[src/rtl/lotr_pkg.sv]
// rtl/lotr_pkg.sv - LOTR ring slot types, address field positions and shared helpers.
package lotr_pkg;

    typedef enum logic [1:0] {
        RD     = 2'd0,
        WR     = 2'd1,
        RD_RSP = 2'd2,
        WR_ACK = 2'd3
    } t_ring_opcode;

    typedef struct packed {
        logic         valid;
        t_ring_opcode opcode;
        logic [31:0]  address;
        logic [31:0]  data;
    } t_ring_slot;

    localparam int DEST_MSB = 31;
    localparam int DEST_LSB = 24;
    localparam int SRC_MSB  = 23;
    localparam int SRC_LSB  = 16;

    function automatic logic [31:0] sat_add32(input logic [31:0] cnt, input logic [1:0] inc);
        logic [32:0] w_sum;
        w_sum = {1'b0, cnt} + {31'b0, inc};
        return w_sum[32] ? 32'hFFFF_FFFF : w_sum[31:0];
    endfunction

endpackage

[src/rtl/lotr_rs_fifo.sv]
// rtl/lotr_rs_fifo.sv - synchronous ring-slot FIFO with wrap-bit pointers and a registered not-full flag.
module lotr_rs_fifo
    import lotr_pkg::*;
#(
    parameter int DEPTH = 4
) (
    input  logic       clk,
    input  logic       rst_n,
    input  logic       i_push,
    input  t_ring_slot i_wr_slot,
    input  logic       i_pop,
    output t_ring_slot o_rd_slot,
    output logic       o_empty,
    output logic       o_not_full_q
);

    localparam int AW = $clog2(DEPTH);

    t_ring_slot      r_mem [DEPTH];
    logic [AW:0]     r_wptr;
    logic [AW:0]     r_rptr;
    logic [AW:0]     w_wptr_nxt;
    logic [AW:0]     w_rptr_nxt;
    logic            w_push;
    logic            w_pop;
    logic            w_full_nxt;

    // r_not_full_q is loaded from the next pointers, so it always equals !full of the current pointers.
    assign o_empty    = (r_wptr == r_rptr);
    assign w_push     = i_push && o_not_full_q;
    assign w_pop      = i_pop && !o_empty;
    assign w_wptr_nxt = r_wptr + {{AW{1'b0}}, w_push};
    assign w_rptr_nxt = r_rptr + {{AW{1'b0}}, w_pop};
    assign w_full_nxt = (w_wptr_nxt[AW] != w_rptr_nxt[AW]) &&
                        (w_wptr_nxt[AW-1:0] == w_rptr_nxt[AW-1:0]);

    always_ff @(posedge clk or negedge rst_n) begin
        if (!rst_n) begin
            r_wptr       <= '0;
            r_rptr       <= '0;
            o_not_full_q <= 1'b1;
        end else begin
            r_wptr       <= w_wptr_nxt;
            r_rptr       <= w_rptr_nxt;
            o_not_full_q <= !w_full_nxt;
        end
    end

    always_ff @(posedge clk) begin
        if (w_push) begin
            r_mem[r_wptr[AW-1:0]] <= i_wr_slot;
        end
    end

    assign o_rd_slot = o_empty ? '0 : r_mem[r_rptr[AW-1:0]];

endmodule

[src/rtl/lotr_ring_stop.sv]
// rtl/lotr_ring_stop.sv - LOTR tile ring stop: Q501/Q502 slot pipeline, eject to F2C, inject from C2F.
// Optional perf counters enabled by defining LOTR_RS_PERF_CNT_EN.
module lotr_ring_stop
    import lotr_pkg::*;
#(
    parameter int RS_FIFO_DEPTH = 4
) (
    input  logic        QClk,
    input  logic        RstQnnnL,
    input  logic [7:0]  tile_id,
    input  logic        RingInputValidQ500H,
    input  logic [1:0]  RingInputOpcodeQ500H,
    input  logic [31:0] RingInputAddressQ500H,
    input  logic [31:0] RingInputDataQ500H,
    output logic        RingOutputValidQ502H,
    output logic [1:0]  RingOutputOpcodeQ502H,
    output logic [31:0] RingOutputAddressQ502H,
    output logic [31:0] RingOutputDataQ502H,
    input  logic        C2F_ReqValidQ500H,
    output logic        C2F_ReqReadyQ500H,
    input  logic [1:0]  C2F_ReqOpcodeQ500H,
    input  logic [31:0] C2F_ReqAddressQ500H,
    input  logic [31:0] C2F_ReqDataQ500H,
    output logic        F2C_ReqValidQ502H,
    input  logic        F2C_ReqReadyQ502H,
    output logic [1:0]  F2C_ReqOpcodeQ502H,
    output logic [31:0] F2C_ReqAddressQ502H,
    output logic [31:0] F2C_ReqDataQ502H
`ifdef LOTR_RS_PERF_CNT_EN
    ,
    output logic [31:0] RsInjectCntQ502H,
    output logic [31:0] RsEjectCntQ502H,
    output logic [31:0] RsBlockCntQ502H
`endif
);

    t_ring_slot w_in_slot;
    t_ring_slot w_c2f_wr_slot;
    t_ring_slot w_c2f_head;
    t_ring_slot w_f2c_head;
    t_ring_slot w_slot_nxt;
    t_ring_slot r_slot_q501;
    t_ring_slot r_slot_q502;

    logic w_c2f_empty;
    logic w_c2f_not_full;
    logic w_f2c_empty;
    logic w_f2c_not_full;
    logic w_c2f_push;
    logic w_f2c_pop;
    logic w_dest_match;
    logic w_eject;
    logic w_free;
    logic w_inject;

    assign w_in_slot = '{valid:   RingInputValidQ500H,
                         opcode:  t_ring_opcode'(RingInputOpcodeQ500H),
                         address: RingInputAddressQ500H,
                         data:    RingInputDataQ500H};

    assign w_c2f_wr_slot = '{valid:   1'b1,
                             opcode:  t_ring_opcode'(C2F_ReqOpcodeQ500H),
                             address: C2F_ReqAddressQ500H,
                             data:    C2F_ReqDataQ500H};

    assign C2F_ReqReadyQ500H = w_c2f_not_full;
    assign w_c2f_push        = C2F_ReqValidQ500H && C2F_ReqReadyQ500H;
    assign F2C_ReqValidQ502H = !w_f2c_empty;
    assign w_f2c_pop         = F2C_ReqValidQ502H && F2C_ReqReadyQ502H;

    // A slot for this tile that finds the F2C FIFO full stays on the ring and retries next lap.
    assign w_dest_match = r_slot_q501.valid && (r_slot_q501.address[DEST_MSB:DEST_LSB] == tile_id);
    assign w_eject      = w_dest_match && w_f2c_not_full;
    assign w_free       = !r_slot_q501.valid || w_eject;
    assign w_inject     = w_free && !w_c2f_empty;

    always_comb begin
        w_slot_nxt = r_slot_q501;
        if (w_inject) begin
            w_slot_nxt                            = w_c2f_head;
            w_slot_nxt.valid                      = 1'b1;
            w_slot_nxt.address[SRC_MSB:SRC_LSB]   = tile_id;
        end else if (w_eject) begin
            w_slot_nxt = '0;
        end
    end

    always_ff @(posedge QClk or negedge RstQnnnL) begin
        if (!RstQnnnL) begin
            r_slot_q501 <= '0;
            r_slot_q502 <= '0;
        end else begin
            r_slot_q501 <= w_in_slot;
            r_slot_q502 <= w_slot_nxt;
        end
    end

    lotr_rs_fifo #(.DEPTH(RS_FIFO_DEPTH)) u_c2f_fifo (
        .clk          (QClk),
        .rst_n        (RstQnnnL),
        .i_push       (w_c2f_push),
        .i_wr_slot    (w_c2f_wr_slot),
        .i_pop        (w_inject),
        .o_rd_slot    (w_c2f_head),
        .o_empty      (w_c2f_empty),
        .o_not_full_q (w_c2f_not_full)
    );

    lotr_rs_fifo #(.DEPTH(RS_FIFO_DEPTH)) u_f2c_fifo (
        .clk          (QClk),
        .rst_n        (RstQnnnL),
        .i_push       (w_eject),
        .i_wr_slot    (r_slot_q501),
        .i_pop        (w_f2c_pop),
        .o_rd_slot    (w_f2c_head),
        .o_empty      (w_f2c_empty),
        .o_not_full_q (w_f2c_not_full)
    );

    assign RingOutputValidQ502H   = r_slot_q502.valid;
    assign RingOutputOpcodeQ502H  = r_slot_q502.opcode;
    assign RingOutputAddressQ502H = r_slot_q502.address;
    assign RingOutputDataQ502H    = r_slot_q502.data;

    assign F2C_ReqOpcodeQ502H  = w_f2c_head.opcode;
    assign F2C_ReqAddressQ502H = w_f2c_head.address;
    assign F2C_ReqDataQ502H    = w_f2c_head.data;

`ifdef LOTR_RS_PERF_CNT_EN
    logic [1:0] w_block_inc;

    // A stalled injection and a refused eject in the same cycle both count.
    assign w_block_inc = {1'b0, (!w_c2f_empty && !w_free)} + {1'b0, (w_dest_match && !w_f2c_not_full)};

    always_ff @(posedge QClk or negedge RstQnnnL) begin
        if (!RstQnnnL) begin
            RsInjectCntQ502H <= '0;
            RsEjectCntQ502H  <= '0;
            RsBlockCntQ502H  <= '0;
        end else begin
            RsInjectCntQ502H <= sat_add32(RsInjectCntQ502H, {1'b0, w_inject});
            RsEjectCntQ502H  <= sat_add32(RsEjectCntQ502H, {1'b0, w_eject});
            RsBlockCntQ502H  <= sat_add32(RsBlockCntQ502H, w_block_inc);
        end
    end
`endif

endmodule

[config.mk]
export PLATFORM = asap7
export DESIGN_NAME = lotr_ring_stop
export DESIGN_NICKNAME = d
export VERILOG_FILES = /design/src/rtl/lotr_pkg.sv /design/src/rtl/lotr_rs_fifo.sv /design/src/rtl/lotr_ring_stop.sv
export SDC_FILE = /design/constraint.sdc
export NUM_CORES = 1
export LEC_CHECK = 0
export ABC_AREA = 0
export BUFFER_PORTS_ARGS = -buffer_cell BUFx2_ASAP7_75t_R
export CORE_MARGIN = 1.2
export CORE_UTILIZATION = 49
export CORNER = TC
export CTS_BUF_LIST = BUFx2_ASAP7_75t_R BUFx4_ASAP7_75t_R BUFx8_ASAP7_75t_R
export DETAILED_ROUTE_END_ITERATION = 8
export PLACE_DENSITY_LB_ADDON = 0.08
export SLEW_MARGIN = 30
export SYNTH_ARGS = -nofsm -noshare
export SYNTH_HDL_FRONTEND = slang
export SYNTH_SLANG_ARGS = --single-unit
export TNS_END_PERCENT = 5
[constraint.sdc]
# times in ps, capacitances in fF
create_clock -name QClk -period 280 [get_ports QClk]
set_input_delay 42 -clock QClk [delete_from_list [all_inputs] [get_ports QClk]]
set_output_delay 42 -clock QClk [all_outputs]
set_load 2 [all_outputs]
Word-level counts from Yosys, hierarchy flattened
Memory sizes are Yosys's and may differ from the RTL's.
Index checks and enable logic that the tools add are counted.

word-level totals
  RAM bits = 532
  register bits = 148
  memories = 2
  input bits = 145
  output and inout port bits = 135

operators by class
  muxes and demuxes = 8
  eq/ne operators = 7
  reduce and logical (&&, ||, !) cells = 17
  $add $sub $neg = 4

memories
  name              depth  width  read ports  clocked after memory_dff  write ports  line                source
  u_f2c_fifo.r_mem  4      67     1           0                         1            lotr_rs_fifo.sv:19  t_ring_slot r_mem [DEPTH];
  u_c2f_fifo.r_mem  4      66     1           0                         1            lotr_rs_fifo.sv:19

operators with widths
  cell                 count
  $mux W67             2
  $mux W66             2
  $add A3 B1 Y3        4
  $logic_and A1 B1 Y1  11
  $eq A8 B8 Y1         1
  $eq A3 B3 Y1         2
  $logic_not A1 Y1     5
  $eq A2 B2 Y1         2
  $mux W1              4
  $ne A1 B1 Y1         2
  $logic_or A1 B1 Y1   1

Depth between registers and ports, before layout
Gate-level depths: netlist of the first run.

  depth after elaboration = 10
  gate-level depth with buffers = 9
  gate-level depth less buffers = 6

Hierarchy
From an unflattened synthesis of the first run, not the netlist that was laid out.

unflattened totals
  cells, all modules = 3250
  area, all modules = 431.014 sq um

modules (own cells, without submodules)
  module          cells an instance  seq. area each (sq um)  instances  area each (sq um)
  lotr_rs_fifo    1432               80.802                  2          180.398
  lotr_ring_stop  386                50.797                  1          70.217

Worst setup path before layout of the first run
Ideal clock, no wire load.

  path kind = register -> register
  from = register r_slot_q501[61] (netlist bit)
  to = memory u_f2c_fifo.r_mem[1][56] (netlist bit)
  data required time = 262.0 ps
  cell stages (with the launch flop) = 10
  data arrival time = 291.4 ps
  library setup time = 18.0 ps
  path buffers = 3
  setup slack = -29.5 ps
  period minus slack after synthesis = 309.5 ps
  cell sequence = DFFASRHQNx1 XOR2x2 AND3x2 NAND3x2 OR3x1 BUFx3 BUFx6f BUFx12f NAND2x1 OA21x2

on the way
  word-level cells in the longest chain between the ends = 6

ends and longest elaborated chain
  item                           line                  source
  start: declaration             lotr_ring_stop.sv:42  t_ring_slot r_slot_q501;
  start signal: assignment       lotr_ring_stop.sv:93  r_slot_q501 <= w_in_slot;
  $eq A8 B8 Y1                   lotr_ring_stop.sv:72  assign w_dest_match = r_slot_q501.valid && (r_slot_q501.address[DEST_MSB:DEST_LSB] == tile_id);
  $logic_and A1 B1 Y1            lotr_ring_stop.sv:72
  $logic_and A1 B1 Y1            lotr_ring_stop.sv:73  assign w_eject = w_dest_match && w_f2c_not_full;
  $logic_and A1 B1 Y1            lotr_rs_fifo.sv:30    assign w_push = i_push && o_not_full_q;
  $mux W1                        lotr_rs_fifo.sv:50    if (w_push) begin
  $mux W1 (implied by the code)  lotr_rs_fifo.sv:51    r_mem[r_wptr[AW-1:0]] <= i_wr_slot;
  end: declaration               lotr_rs_fifo.sv:19

Every way passes these cells.

Final worst setup path of the first run
  from = register u_f2c_fifo.r_rptr[1]
  to = output port F2C_ReqDataQ502H[8]

on the way
  word-level cells in the longest chain between the ends = 2
  elaborated cells between the ends (all ways) = 3

ends and longest elaborated chain
  item                                                   line                  source
  start: declaration                                     lotr_rs_fifo.sv:21    logic [AW:0] r_rptr;
  start signal: assignment                               lotr_rs_fifo.sv:44    r_rptr <= w_rptr_nxt;
  $mem_v2 Z4 W67 / $eq A3 B3 Y1 (equally long branches)  --
  $mux W66 *                                             lotr_rs_fifo.sv:55    assign o_rd_slot = o_empty ? '0 : r_mem[r_rptr[AW-1:0]];
  end: declaration                                       lotr_ring_stop.sv:28  output logic [31:0] F2C_ReqDataQ502H

Every way passes the cells marked *; elsewhere a longest branch is shown, timed or not.

==> results of run 1 <==
-- stage by stage --
stage | setup slack, ps | area [um^2] | power (mW) | hold slack [ps]
2_1_floorplan | -26.73 | 417.7 | 8.252 | 15.33
3_3_place_gp | -35.05 | 446.8 | 9.332 | 47.38
3_5_place_dp | -37.69 | 446.8 | 9.374 | 47.47
4_1_cts | -100.3 | 510.2 | 12.21 | 0.1094
5_1_grt | -108.2 | 514.1 | 12.80 | 0.003532
6_report | -92.62 | 514.1 | 12.40 | 3.661
-- worst reg2reg max path: cells and delay by family (launching register included) --
family | cells | stage delay [ps]
flip-flops | 1 | 64
AO/OA/AOI/OAI | 3 | 105
XOR/XNOR | 1 | 27
buffers and inverters | 4 | 97
AND/OR/NAND/NOR | 1 | 32
-- synth_stat cells --
cell / count
OA21x2: 339
BUFx12f: 9
OR2x6: 1
AND2x2: 63
DFFASRHQNx1: 148
OR5x1: 1
OR2x2: 60
OR3x1: 8
AND3x1: 70
AND4x1: 5
BUFx4f: 1
XNOR2x1: 3
OA31x2: 4
OR4x1: 3
NOR3x1: 2
BUFx6f: 4
AO21x1: 337
AO221x1: 1
XNOR2x2: 9
AOI21x1: 4
AND3x2: 2
NOR2x1: 178
BUFx2: 168
TIEHIx1: 1
AO221x2: 1
AO22x1: 1
DFFHQNx1: 496
XOR2x2: 7
XOR2x1: 4
OA211x2: 191
NAND2x1: 461
AND5x1: 3
INVx1: 343
BUFx3: 42
NAND3x2: 1
AO21x2: 20
OAI21x1: 57
-- flip-flops by register name (all words and copies together), names as in the netlist --
name                     cells
RingOutputAddressQ502H      32
RingOutputDataQ502H         32
RingOutputOpcodeQ502H        2
RingOutputValidQ502H         1
r_slot_q501                 67
u_c2f_fifo.o_not_full_q      1
u_c2f_fifo.r_mem           232
u_c2f_fifo.r_rptr            3
u_c2f_fifo.r_wptr            3
u_f2c_fifo.o_not_full_q      1
u_f2c_fifo.r_mem           264
u_f2c_fifo.r_rptr            3
u_f2c_fifo.r_wptr            3
-- layout by cell type (no fill, tap or decap), types with 3 or more instances in the layout --
cell,Yosys,routed
NAND2x1,461,460
BUFx4,0,5
BUFx6f,4,133
BUFx4f,1,5
INVx4,0,3
OA211x2,191,191
OA21x2,339,339
OR4x1,3,3
AO21x1,337,336
BUFx3,42,81
AND3x1,70,66
TIEHIx1,1,148
INVx1,343,339
AND3x2,2,5
NOR2x1,178,178
XNOR2x1,3,3
DFFASRHQNx1,148,148
DFFHQNx1,496,496
OR3x1,8,7
AND2x2,63,63
BUFx12f,9,37
BUFx10,0,9
OAI21x1,57,57
XOR2x1,4,4
OR2x2,60,60
INVx6,0,3
XNOR2x2,9,9
AND4x1,5,4
INVx2,0,3
OA31x2,4,4
AO21x2,20,21
BUFx8,0,99
BUFx2,168,679
AOI21x1,4,4
XOR2x2,7,7
-- power groups by stage --
stage / registers, mW / logic, mW / clock network (mW)
6_report: 4.32 / 5.75 / 2.34
5_1_grt: 4.35 / 5.99 / 2.45
4_1_cts: 4.32 / 5.54 / 2.35
3_5_place_dp: 4.40 / 4.98 / 0
3_3_place_gp: 4.39 / 4.94 / 0
2_1_floorplan: 4.35 / 3.90 / 0
-- kinds of logic (layout without fill, tap and decap cells) --
group,after synthesis,count (layout),synth area share (%)
XOR/XNOR,23,23,0.9220
AND/OR/NAND/NOR,858,858,18.43
buffers and inverters,567,1400,8.266
AO/OA/AOI/OAI,955,955,23.55
other,1,148,0.01064
flip-flops,644,644,48.82
-- worst min path at each step --
| stage | from | endpoint | slack [ps] | depth (start not counted) |
|---|---|---|---|---|
| 3_3_place_gp | RingInputAddressQ500H[21] | r_slot_q501[53] | 47 | 1 |
| 2_1_floorplan | RstQnnnL | u_c2f_fifo.o_not_full_q | 15 | 0 |
| 3_5_place_dp | RingInputDataQ500H[27] | r_slot_q501[27] | 47 | 1 |
| 6_report | RstQnnnL | RingOutputAddressQ502H[22] | 4 | 3 |
| 5_1_grt | C2F_ReqAddressQ500H[9] | u_c2f_fifo.r_mem[3][41] | 0.004 | 4 |
| 4_1_cts | RingInputOpcodeQ500H[0] | r_slot_q501[64] | 0.1 | 4 |
-- what timing repair did --
item                                    in CTS  in global routing
endpoints found under the hold margin      327                  2
pin swaps                                   15                 20
endpoints found under the setup margin     403                491
setup buffers                                5                  2
hold buffers                               440                  2
cloned                                      25                  1
gates resized for setup                    170                 78
-- final cells by class --
cell class	count	area, um^2	area share (%)
Clock buffer	134	19.99	3.888
Tie cell	148	6.474	1.259
Sequential cell	644	200.7	39.05
Tap cell	266	7.757	1.509
Timing Repair Buffer	914	85.95	16.72
Multi-Input combinational cell	1836	176.9	34.42
Clock inverter	9	1.079	0.2099
Inverter	343	15.13	2.944
-- layer usage --
| metal | wire (um) | share of wire [%] | global-route usage, % | vias up |
|---|---|---|---|---|
| M6 | 0 | 0 | 0 | 0 |
| M5 | 363 | 3.6 | 3.041 | 0 |
| M1 | - | - | - | 11580 |
| M2 | 4081 | 41 | 29.28 | 16750 |
| M7 | 0 | 0 | 0 | - |
| M3 | 4713 | 47 | 23.44 | 1678 |
| M4 | 917 | 9.1 | 2.710 | 302 |
==> flow_summary_export.csv, run 1 <==
group,metric,value,unit
run_status,run_status,"finished with violations",
run_status,failed_checks,"setup timing",
clock_network,cts.clk_slew.worst_paths,15,ps
cells_and_area,num-nets-final,4111,
sta,layout_setup_ws,-92.62,ps
clock_network,clockBufferDepth,3,
pwr,comb_power_share,46.3,%
sta,rsz0062_at_grt,"yes",
clock_network,clock-root-buffer,"BUFx8",
logic_synthesis,synth.avg_cell_area,0.1349,um^2
logic_synthesis,ys_warn_count,1,
grt,grt_pass1_wl,15200,um
clock_network,htreeDepth,3,
cells_and_area,diodes,0,
flow_run,drv_cap,0,
pwr,p_seq_share,34.8,%
worst_setup_path,critPathKind,"reg -> out",
place,io_buffers,271,
pwr,intPower,8.356,mW
sta,finalSetupTns,-15597,ps
worst_setup_path,critPathMaxStageDelay,64,ps
cells_and_area,stdcell_count,4294,
routing,routed_wl,10080,um
worst_hold_path,hold_class,"in -> async",
worst_setup_path,crit_family,"buffers and inverters",
pwr,switchingPower,4.048,mW
worst_setup_path,path_buf_inv,4,
worst_setup_path,cpMostUsedCell,"BUFx6f",
cells_and_area,areaGrowthSynthToFinish,25.03,%
logic_synthesis,synth_area_leaders,"DFFHQNx1, DFFASRHQNx1, NAND2x1, OA21x2, AO21x1",
worst_setup_path,r2r_cells,9,
grt,grt_max_degree,61,
routing,drc_errors,0,
die,die-area,983.8,um^2
die,rows,106,
worst_setup_path,r2r-end,"u_f2c_fifo.o_not_full_q",
worst_setup_path,rrSetupSlack,-51,ps
clock_network,clk_latency,94,ps
pwr,ir_drop,7.810,mV
worst_setup_path,path_depth,7,
worst_setup_path,start_kind,"register",
sta,clock_skew,6.766,ps
worst_setup_path,reg2reg_from,"u_f2c_fifo.r_rptr[1]",
die,core-area,826.8,um^2
cells_and_area,fillers,4261,
routing,drtIter0Drc,595,
routing,wl_per_cell,2.346,um
sta,worst_slew_pin_slew,122.9,ps
grt,grt_overflow,0,
clock_network,cts_made_buffers,79,
worst_setup_path,setup.worst_path.end_class,"output port",
worst_setup_path,path_cells,"BUFx6f -> BUFx12f -> BUFx6f -> NAND2x1 -> OA211x2 -> OA21x2 -> BUFx2",
routing,antenna_left,0,
logic_synthesis,syn_inst,3048,
sta,timing.final.crit_share,133.1,%
die,initial_core_util,49.72,%
sta,slew_headroom,61.61,%
logic_synthesis,ys_ff_latch,644,
pwr,clkPwrFrac,18.8,%
routing,viasPerCell,7.058,
pwr,p_per_area,24130,nW/um^2
pwr,leakage,473.5,nW
worst_setup_path,crit_arrival,331,ps
sta,hold_viol,0,
grt,track_usage,11.96,%
worst_setup_path,critPathMaxFanout,6,
clock_network,cts_tree,"built",
place,place.gp.congestion,0.5641,
clock_network,cts.sinks,644,
cells_and_area,drive_above_1_share,43.92,%
die,die_x,31.37,um
grt,grt_pass1_vias,27860,
sta,fmaxAchievable,2684,MHz
pwr,swShare,32.63,%
logic_synthesis,syn_area,411.1,um^2
worst_setup_path,cp.required,238,ps
sta,drv_slew,0,
die,pin_count,280,
worst_setup_path,cp_slowest_cell,"DFFASRHQNx1",
routing,dr.pass1.iters,5,
worst_setup_path,crit_start,"u_f2c_fifo.r_rptr[1]",
cells_and_area,utilization,62.17,%
place,hpwl,6495,um
sta,min_period,372.6,ps
worst_setup_path,endpoint,"F2C_ReqDataQ502H[8]",
logic_synthesis,synth_cell_types,37,
logic_synthesis,yosysTopAreaCell,"DFFHQNx1",
logic_synthesis,yosysSeqAreaShare,48.82,%
logic_synthesis,yosysTopAreaCellShare,35.18,%
place,placedCellCount,3676,
routing,vias,30310,
die,die_h,31.37,um
sta,finalSetupViolCount,403,
(Power assumes the default switching activity.)
==> run 2, diff against run 1 <==
Settings changed: SYNTH_HIERARCHICAL set to 1, SYNTH_MINIMUM_KEEP_SIZE set to 0.
==> run 2 against run 1 <==
Net effect:
- the run still ends with setup timing unresolved
- sequential power grew 2%
- combinational power grew 3%
- register-to-register slack got worse by 28 ps
- non-clock buffer count down 87
- sequential share of layout area rose by 1.2 points
- wire length decreased by 0.73%
- cell area down 2.9%
- largest power group unchanged
==> flow_summary_export.csv, run 2 <==
group,metric,value,unit
run_status,run_status,"finished with violations",
run_status,failed_checks,"setup timing",
grt,top_usage_layer,"M2",
worst_setup_path,start_kind,"register",
die,die_h,31.20,um
place,io_buffers,271,
clock_network,cts.sinks,644,
worst_setup_path,critPathMaxFanout,40,
die,die-area,973.3,um^2
logic_synthesis,syn_inst,3060,
grt,use_m2,28.02,%
cells_and_area,largest_reg_flops,264,
cells_and_area,layout_common_cells,"BUFx2, DFFHQNx1, AO21x1, INVx1, NOR2x1",
cells_and_area,stdcell_count,4198,
pwr,swShare,32.87,%
grt,grt_pass1_wl,14690,um
die,core-area,822.2,um^2
grt,grt_overflow,0,
pwr,switchingPower,4.144,mW
clock_network,htreeDepth,3,
sta,slew_headroom,35.78,%
logic_synthesis,syn_area,406.4,um^2
sta,fmaxAchievable,2576,MHz
grt,grtUsagem3,24.24,%
pwr,p_seq_share,34.9,%
clock_network,cts.clk_slew.worst_paths,15,ps
worst_setup_path,crit_arrival,346,ps
routing,routed_wl,10000,um
routing,wl_per_cell,2.382,um
cells_and_area,final_common_cell,"BUFx2",
place,place.gp.congestion,0.5627,
pwr,p_total,12.61,mW
clock_network,cts_made_buffers,79,
cells_and_area,drive_above_1_share,39.17,%
cells_and_area,num-nets-final,4015,
clock_network,clock-root-buffer,"BUFx8",
grt,track_usage,11.88,%
die,pin_count,280,
sta,clock_skew,7.513,ps
sta,rsz0062_at_grt,"yes",
cells_and_area,utilization,60.68,%
place,place_area,438.2,um^2
sta,drv_slew,0,
sta,finalSetupTns,-24560,ps
place,hpwl,6180,um
cells_and_area,areaGrowthSynthToFinish,22.78,%
pwr,ir_drop,10.46,mV
pwr,intPower,8.464,mW
die,initial_core_util,49.42,%
worst_setup_path,critPathKind,"reg -> out",
routing,drtIter0Drc,690,
routing,antenna_left,0,
grt,grt_pass1_vias,27170,
sta,min_period,388.2,ps
sta,hold_viol,0,
logic_synthesis,ys_warn_count,34,
clock_network,cts_tree,"built",
routing,vias,29520,
pwr,leakage,436.7,nW
die,rows,106,
routing,dr.pass1.iters,6,
routing,viasPerCell,7.032,
sta,finalSetupViolCount,408,
place,placedCellCount,3634,
sta,timing.final.crit_share,138.7,%
cells_and_area,fillers,4167,
grt,use_m4,2.651,%
die,die_x,31.20,um
cells_and_area,fin_area,498.9,um^2
worst_setup_path,cp.required,238,ps
pwr,p_per_area,25270,nW/um^2
routing,drc_errors,0,
grt,grt_max_degree,149,
pwr,comb_power_share,47.0,%
pwr,clkPwrFrac,18.0,%
clock_network,clockBufferDepth,3,
logic_synthesis,synth.avg_cell_area,0.1328,um^2
sta,worst_slew_pin_slew,205.5,ps
cells_and_area,diodes,0,
clock_network,clk_latency,94,ps
worst_setup_path,setup.worst_path.end_class,"output port",
sta,layout_setup_ws,-108.2,ps
flow_run,drv_cap,0,
worst_hold_path,hold_class,"in -> reg",
[run 2: routing by layer]
metal / routed length, um / up-vias
M4: 926 / 346
M7: 0 / -
M2: 3865 / 16070
M1: - / 11420
M5: 369 / 0
M3: 4840 / 1685
M6: 0 / 0
[run 2: timing repair]
item	in CTS	in global routing
setup buffers	1	2
endpoints found under the hold margin	326	3
gates cloned	3	10
setup endpoints to repair	406	489
resized for setup	141	60
pin swaps	52	15
hold buffers	401	3
[run 2: metrics by stage]
step / worst slack, ps / hold slack, ps
after global placement: -76.82 / 47.43
after floorplan: -98.93 / 15.33
final: -108.2 / 7.409
after detailed placement: -78.94 / 47.48
after global routing: -120.0 / 0.4480
after CTS: -109.2 / 0.05877
[run 2: worst max-delay path, stage by stage (launching register included)]
cell	delay (ps)
DFFASRHQNx1	72
BUFx6f	35
BUFx12f	29
NAND2x1	13
OA211x2	37
OA21x2	25
BUFx2	22
[run 2: final timing paths]
kind | startpoint | endpoint | slack (ps) | depth (start not counted)
setup / recovery | u_f2c_fifo/r_rptr[1] | F2C_ReqAddressQ502H[30] | -108 | 6
hold / removal | RingInputDataQ500H[5] | r_slot_q501[5] | 7 | 4
setup reg to reg | u_c2f_fifo/r_rptr[1] | RingOutputOpcodeQ502H[1] | -79 | 6
hold reg to reg | u_f2c_fifo/r_mem[3][4] | u_f2c_fifo/r_mem[3][4] | 66 | 2
max in group asynchronous | RstQnnnL | u_c2f_fifo/o_not_full_q | 162 | 4
min in group asynchronous | RstQnnnL | RingOutputDataQ502H[21] | 23 | 4
[run 2: final cells by class]
| cell class | count | area (um^2) | share of cell area [%] |
|---|---|---|---|
| clock buffer | 127 | 19.14 | 3.837 |
| tie | 148 | 6.474 | 1.298 |
| timing repair buffer | 827 | 75.77 | 15.19 |
| tap | 266 | 7.757 | 1.555 |
| multi-input combinational | 1767 | 170.1 | 34.10 |
| inverter | 403 | 17.86 | 3.580 |
| clock inverter | 16 | 1.035 | 0.2075 |
| sequential | 644 | 200.7 | 40.23 |
[run 2: power by group through the flow]
stage | clock network (mW) | registers [mW] | logic [mW]
6_report | 2.27 | 4.41 | 5.93
5_1_grt | 2.38 | 4.44 | 6.20
4_1_cts | 2.29 | 4.40 | 5.72
3_5_place_dp | 0 | 4.48 | 5.29
3_3_place_gp | 0 | 4.47 | 5.26
2_1_floorplan | 0 | 4.44 | 4.24
==> run 3, diff against run 2 <==
Settings changed: ABC_AREA 0 to 1, CELL_PAD_IN_SITES_DETAIL_PLACEMENT set to 2, CELL_PAD_IN_SITES_GLOBAL_PLACEMENT set to 2, CORE_UTILIZATION 49 to 38.
==> run 3 against run 2 <==
Net effect:
- sequential power down 3%
- cell count up 2.7%
- largest cell class unchanged
- fmax about the same
- the run still ends with setup timing unresolved
- via count up 4.1%
- clock-buffer cell count up 2
- critical path depth up 1
- sequential cell count unchanged
- hold slack worse by 1.4 ps
- global-route usage down 0.83 points
- synthesized cell count up 0.26%
- wire length up 22%
- first-iteration DRC count down 27%
==> flow_summary_export.csv, run 3 <==
group,metric,value,unit
worst_setup_path,critPathMaxStageDelay,66,ps
pwr,intPower,8.379,mW
sta,hold_slack,6.019,ps
die,die-area,1293,um^2
logic_synthesis,ys_warn_count,34,
sta,timing.final.crit_share,138.6,%
cells_and_area,num-nets-final,4085,
worst_setup_path,r2r_cells,11,
worst_setup_path,cp.required,238,ps
die,pin_count,280,
routing,drc_errors,0,
cells_and_area,layout_common_cells,"BUFx2, NAND2x1, AO21x1, OA21x2, DFFHQNx1",
place,place_area,468.5,um^2
clock_network,cts_made_buffers,81,
place,place.gp.congestion,0.5652,
worst_setup_path,crit_family,"buffers and inverters",
grt,grt_max_degree,68,
logic_synthesis,syn_inst,3068,
routing,vias,30750,
sta,worst_slew_pin_slew,190.4,ps
worst_setup_path,cpMostUsedCell,"AO21x1",
worst_setup_path,path_buf_inv,4,
clock_network,cts.sinks,644,
pwr,p_total,13.21,mW
routing,drtIter0Drc,505,
pwr,p_per_area,25080,nW/um^2
routing,wl_per_cell,2.830,um
worst_setup_path,r2r-end,"u_f2c_fifo/r_mem[0][26]",
pwr,switchingPower,4.835,mW
cells_and_area,areaGrowthSynthToFinish,23.12,%
pwr,p_seq_share,32.5,%
worst_setup_path,rrSetupSlack,-94,ps
die,initial_core_util,38.50,%
pwr,ir_drop,7.469,mV
worst_setup_path,path_cells,"BUFx6f -> INVx8 -> BUFx12f -> AO21x1 -> AO21x1 -> AOI21x1 -> BUFx3",
worst_setup_path,setup.worst_path.end_class,"output port",
die,die_h,35.96,um
cells_and_area,fin_area,527.0,um^2
sta,rsz0062_at_grt,"yes",
place,dp_slack,-86.69,ps
sta,clock_skew,7.328,ps
grt,grt_overflow,0,
sta,slew_headroom,40.49,%
sta,finalSetupViolCount,428,
worst_setup_path,cp_slowest_cell,"DFFASRHQNx1",
worst_setup_path,path_depth,7,
clock_network,clockBufferDepth,3,
routing,wl_m4,675,um
cells_and_area,diodes,0,
routing,routed_wl,12210,um
sta,layout_setup_ws,-108.0,ps
worst_setup_path,reg2reg_from,"r_slot_q501[60]",
pwr,clkPwrFrac,17.9,%
cells_and_area,drive_above_1_share,40.80,%
run_status,run_status,"finished with violations",
flow_run,drv_cap,0,
sta,fmaxAchievable,2577,MHz
logic_synthesis,syn_area,428.0,um^2
grt,track_usage,11.05,%
cells_and_area,largest_reg_flops,264,
die,rows,123,
logic_synthesis,synth.avg_cell_area,0.1395,um^2
clock_network,htreeDepth,3,
routing,m3_length,6112,um
place,io_buffers,271,
cells_and_area,final_common_cell,"BUFx2",
routing,routedLengthm2,5066,um
die,die_x,35.96,um
sta,drv_slew,0,
routing,viasPerCell,7.128,
clock_network,cts.clk_slew.worst_paths,16,ps
pwr,comb_power_share,49.7,%
clock_network,clk_latency,95,ps
grt,grt_pass1_wl,18180,um
cells_and_area,utilization,47.40,%
worst_setup_path,critPathKind,"reg -> out",
routing,dr.pass1.iters,4,
die,core-area,1112,um^2
worst_setup_path,crit_arrival,346,ps
clock_network,clock-root-buffer,"BUFx8",
run_status,failed_checks,"setup timing",
sta,hold_viol,0,
grt,grt_pass1_vias,30650,
pwr,swShare,36.59,%
clock_network,cts_tree,"built",
place,hpwl,8017,um
worst_hold_path,hold_class,"in -> async",
sta,min_period,388.0,ps
worst_setup_path,start_kind,"register",
pwr,leakage,467.3,nW
routing,antenna_left,0,
worst_setup_path,critPathMaxFanout,40,
-- run 3: metal layers --
metal	part of all wire [%]	global-route usage [%]
M2	42	25.66
M3	50	23.27
M4	5.5	2.210
M5	2.9	2.457
M6	0	0
M7	0	0
-- run 3: worst max-delay path by stage --
| stage | startpoint | end |
|---|---|---|
| floorplan | r_slot_q501[62] | u_f2c_fifo/o_not_full_q |
| global placement | r_slot_q501[63] | u_f2c_fifo/r_mem[2][55] |
| detailed placement | r_slot_q501[63] | u_f2c_fifo/r_mem[2][55] |
| CTS | u_f2c_fifo/r_rptr[1] | F2C_ReqAddressQ502H[13] |
| global route | u_f2c_fifo/r_rptr[1] | F2C_ReqDataQ502H[21] |
| finish | u_f2c_fifo/r_rptr[0] | F2C_ReqAddressQ502H[29] |
-- run 3: worst reg2reg max path: cells and delay by family, from the launching register on --
kind	cells	stage delay [ps]
DFF	1	67
xor gates and xnor gates	1	44
and+or+nand+nor	7	174
buffers and inverters	2	49
AOI/OAI and AO/OA	1	25
-- run 3: cell type report --
type,instances,area [um^2]
Inverter,165,7.684
Tap cell,308,8.981
Timing Repair Buffer,905,82.07
Clock buffer,129,19.77
Clock inverter,19,1.268
Tie cell,148,6.474
Sequential cell,644,200.7
Multi-Input combinational cell,1995,200.0
Fill cell,7070,584.9
-- run 3: per-stage QoR --
step | std cells | TNS [ps]
4_1_cts | 4304 | -25344
2_1_floorplan | 3213 | -30446
3_5_place_dp | 3745 | -25902
3_3_place_gp | 3745 | -24335
5_1_grt | 4313 | -31908
6_report | 4313 | -28392
-- run 3: power groups by stage --
stage               clock [mW]  sequential [mW]  combinational [mW]
floorplan                    0             4.30                4.86
global placement             0             4.35                6.17
detailed placement           0             4.36                6.24
CTS                       2.39             4.29                6.49
global route              2.50             4.33                6.90
finish                    2.36             4.29                6.57
-- run 3: what timing repair did --
item,in CTS,in global routing
setup endpoints to repair,420,567
setup buffers,4,3
gates cloned,2,6
gates resized for setup,118,50
hold endpoints to repair,404,0
pin swaps,32,36
hold buffers,405,0
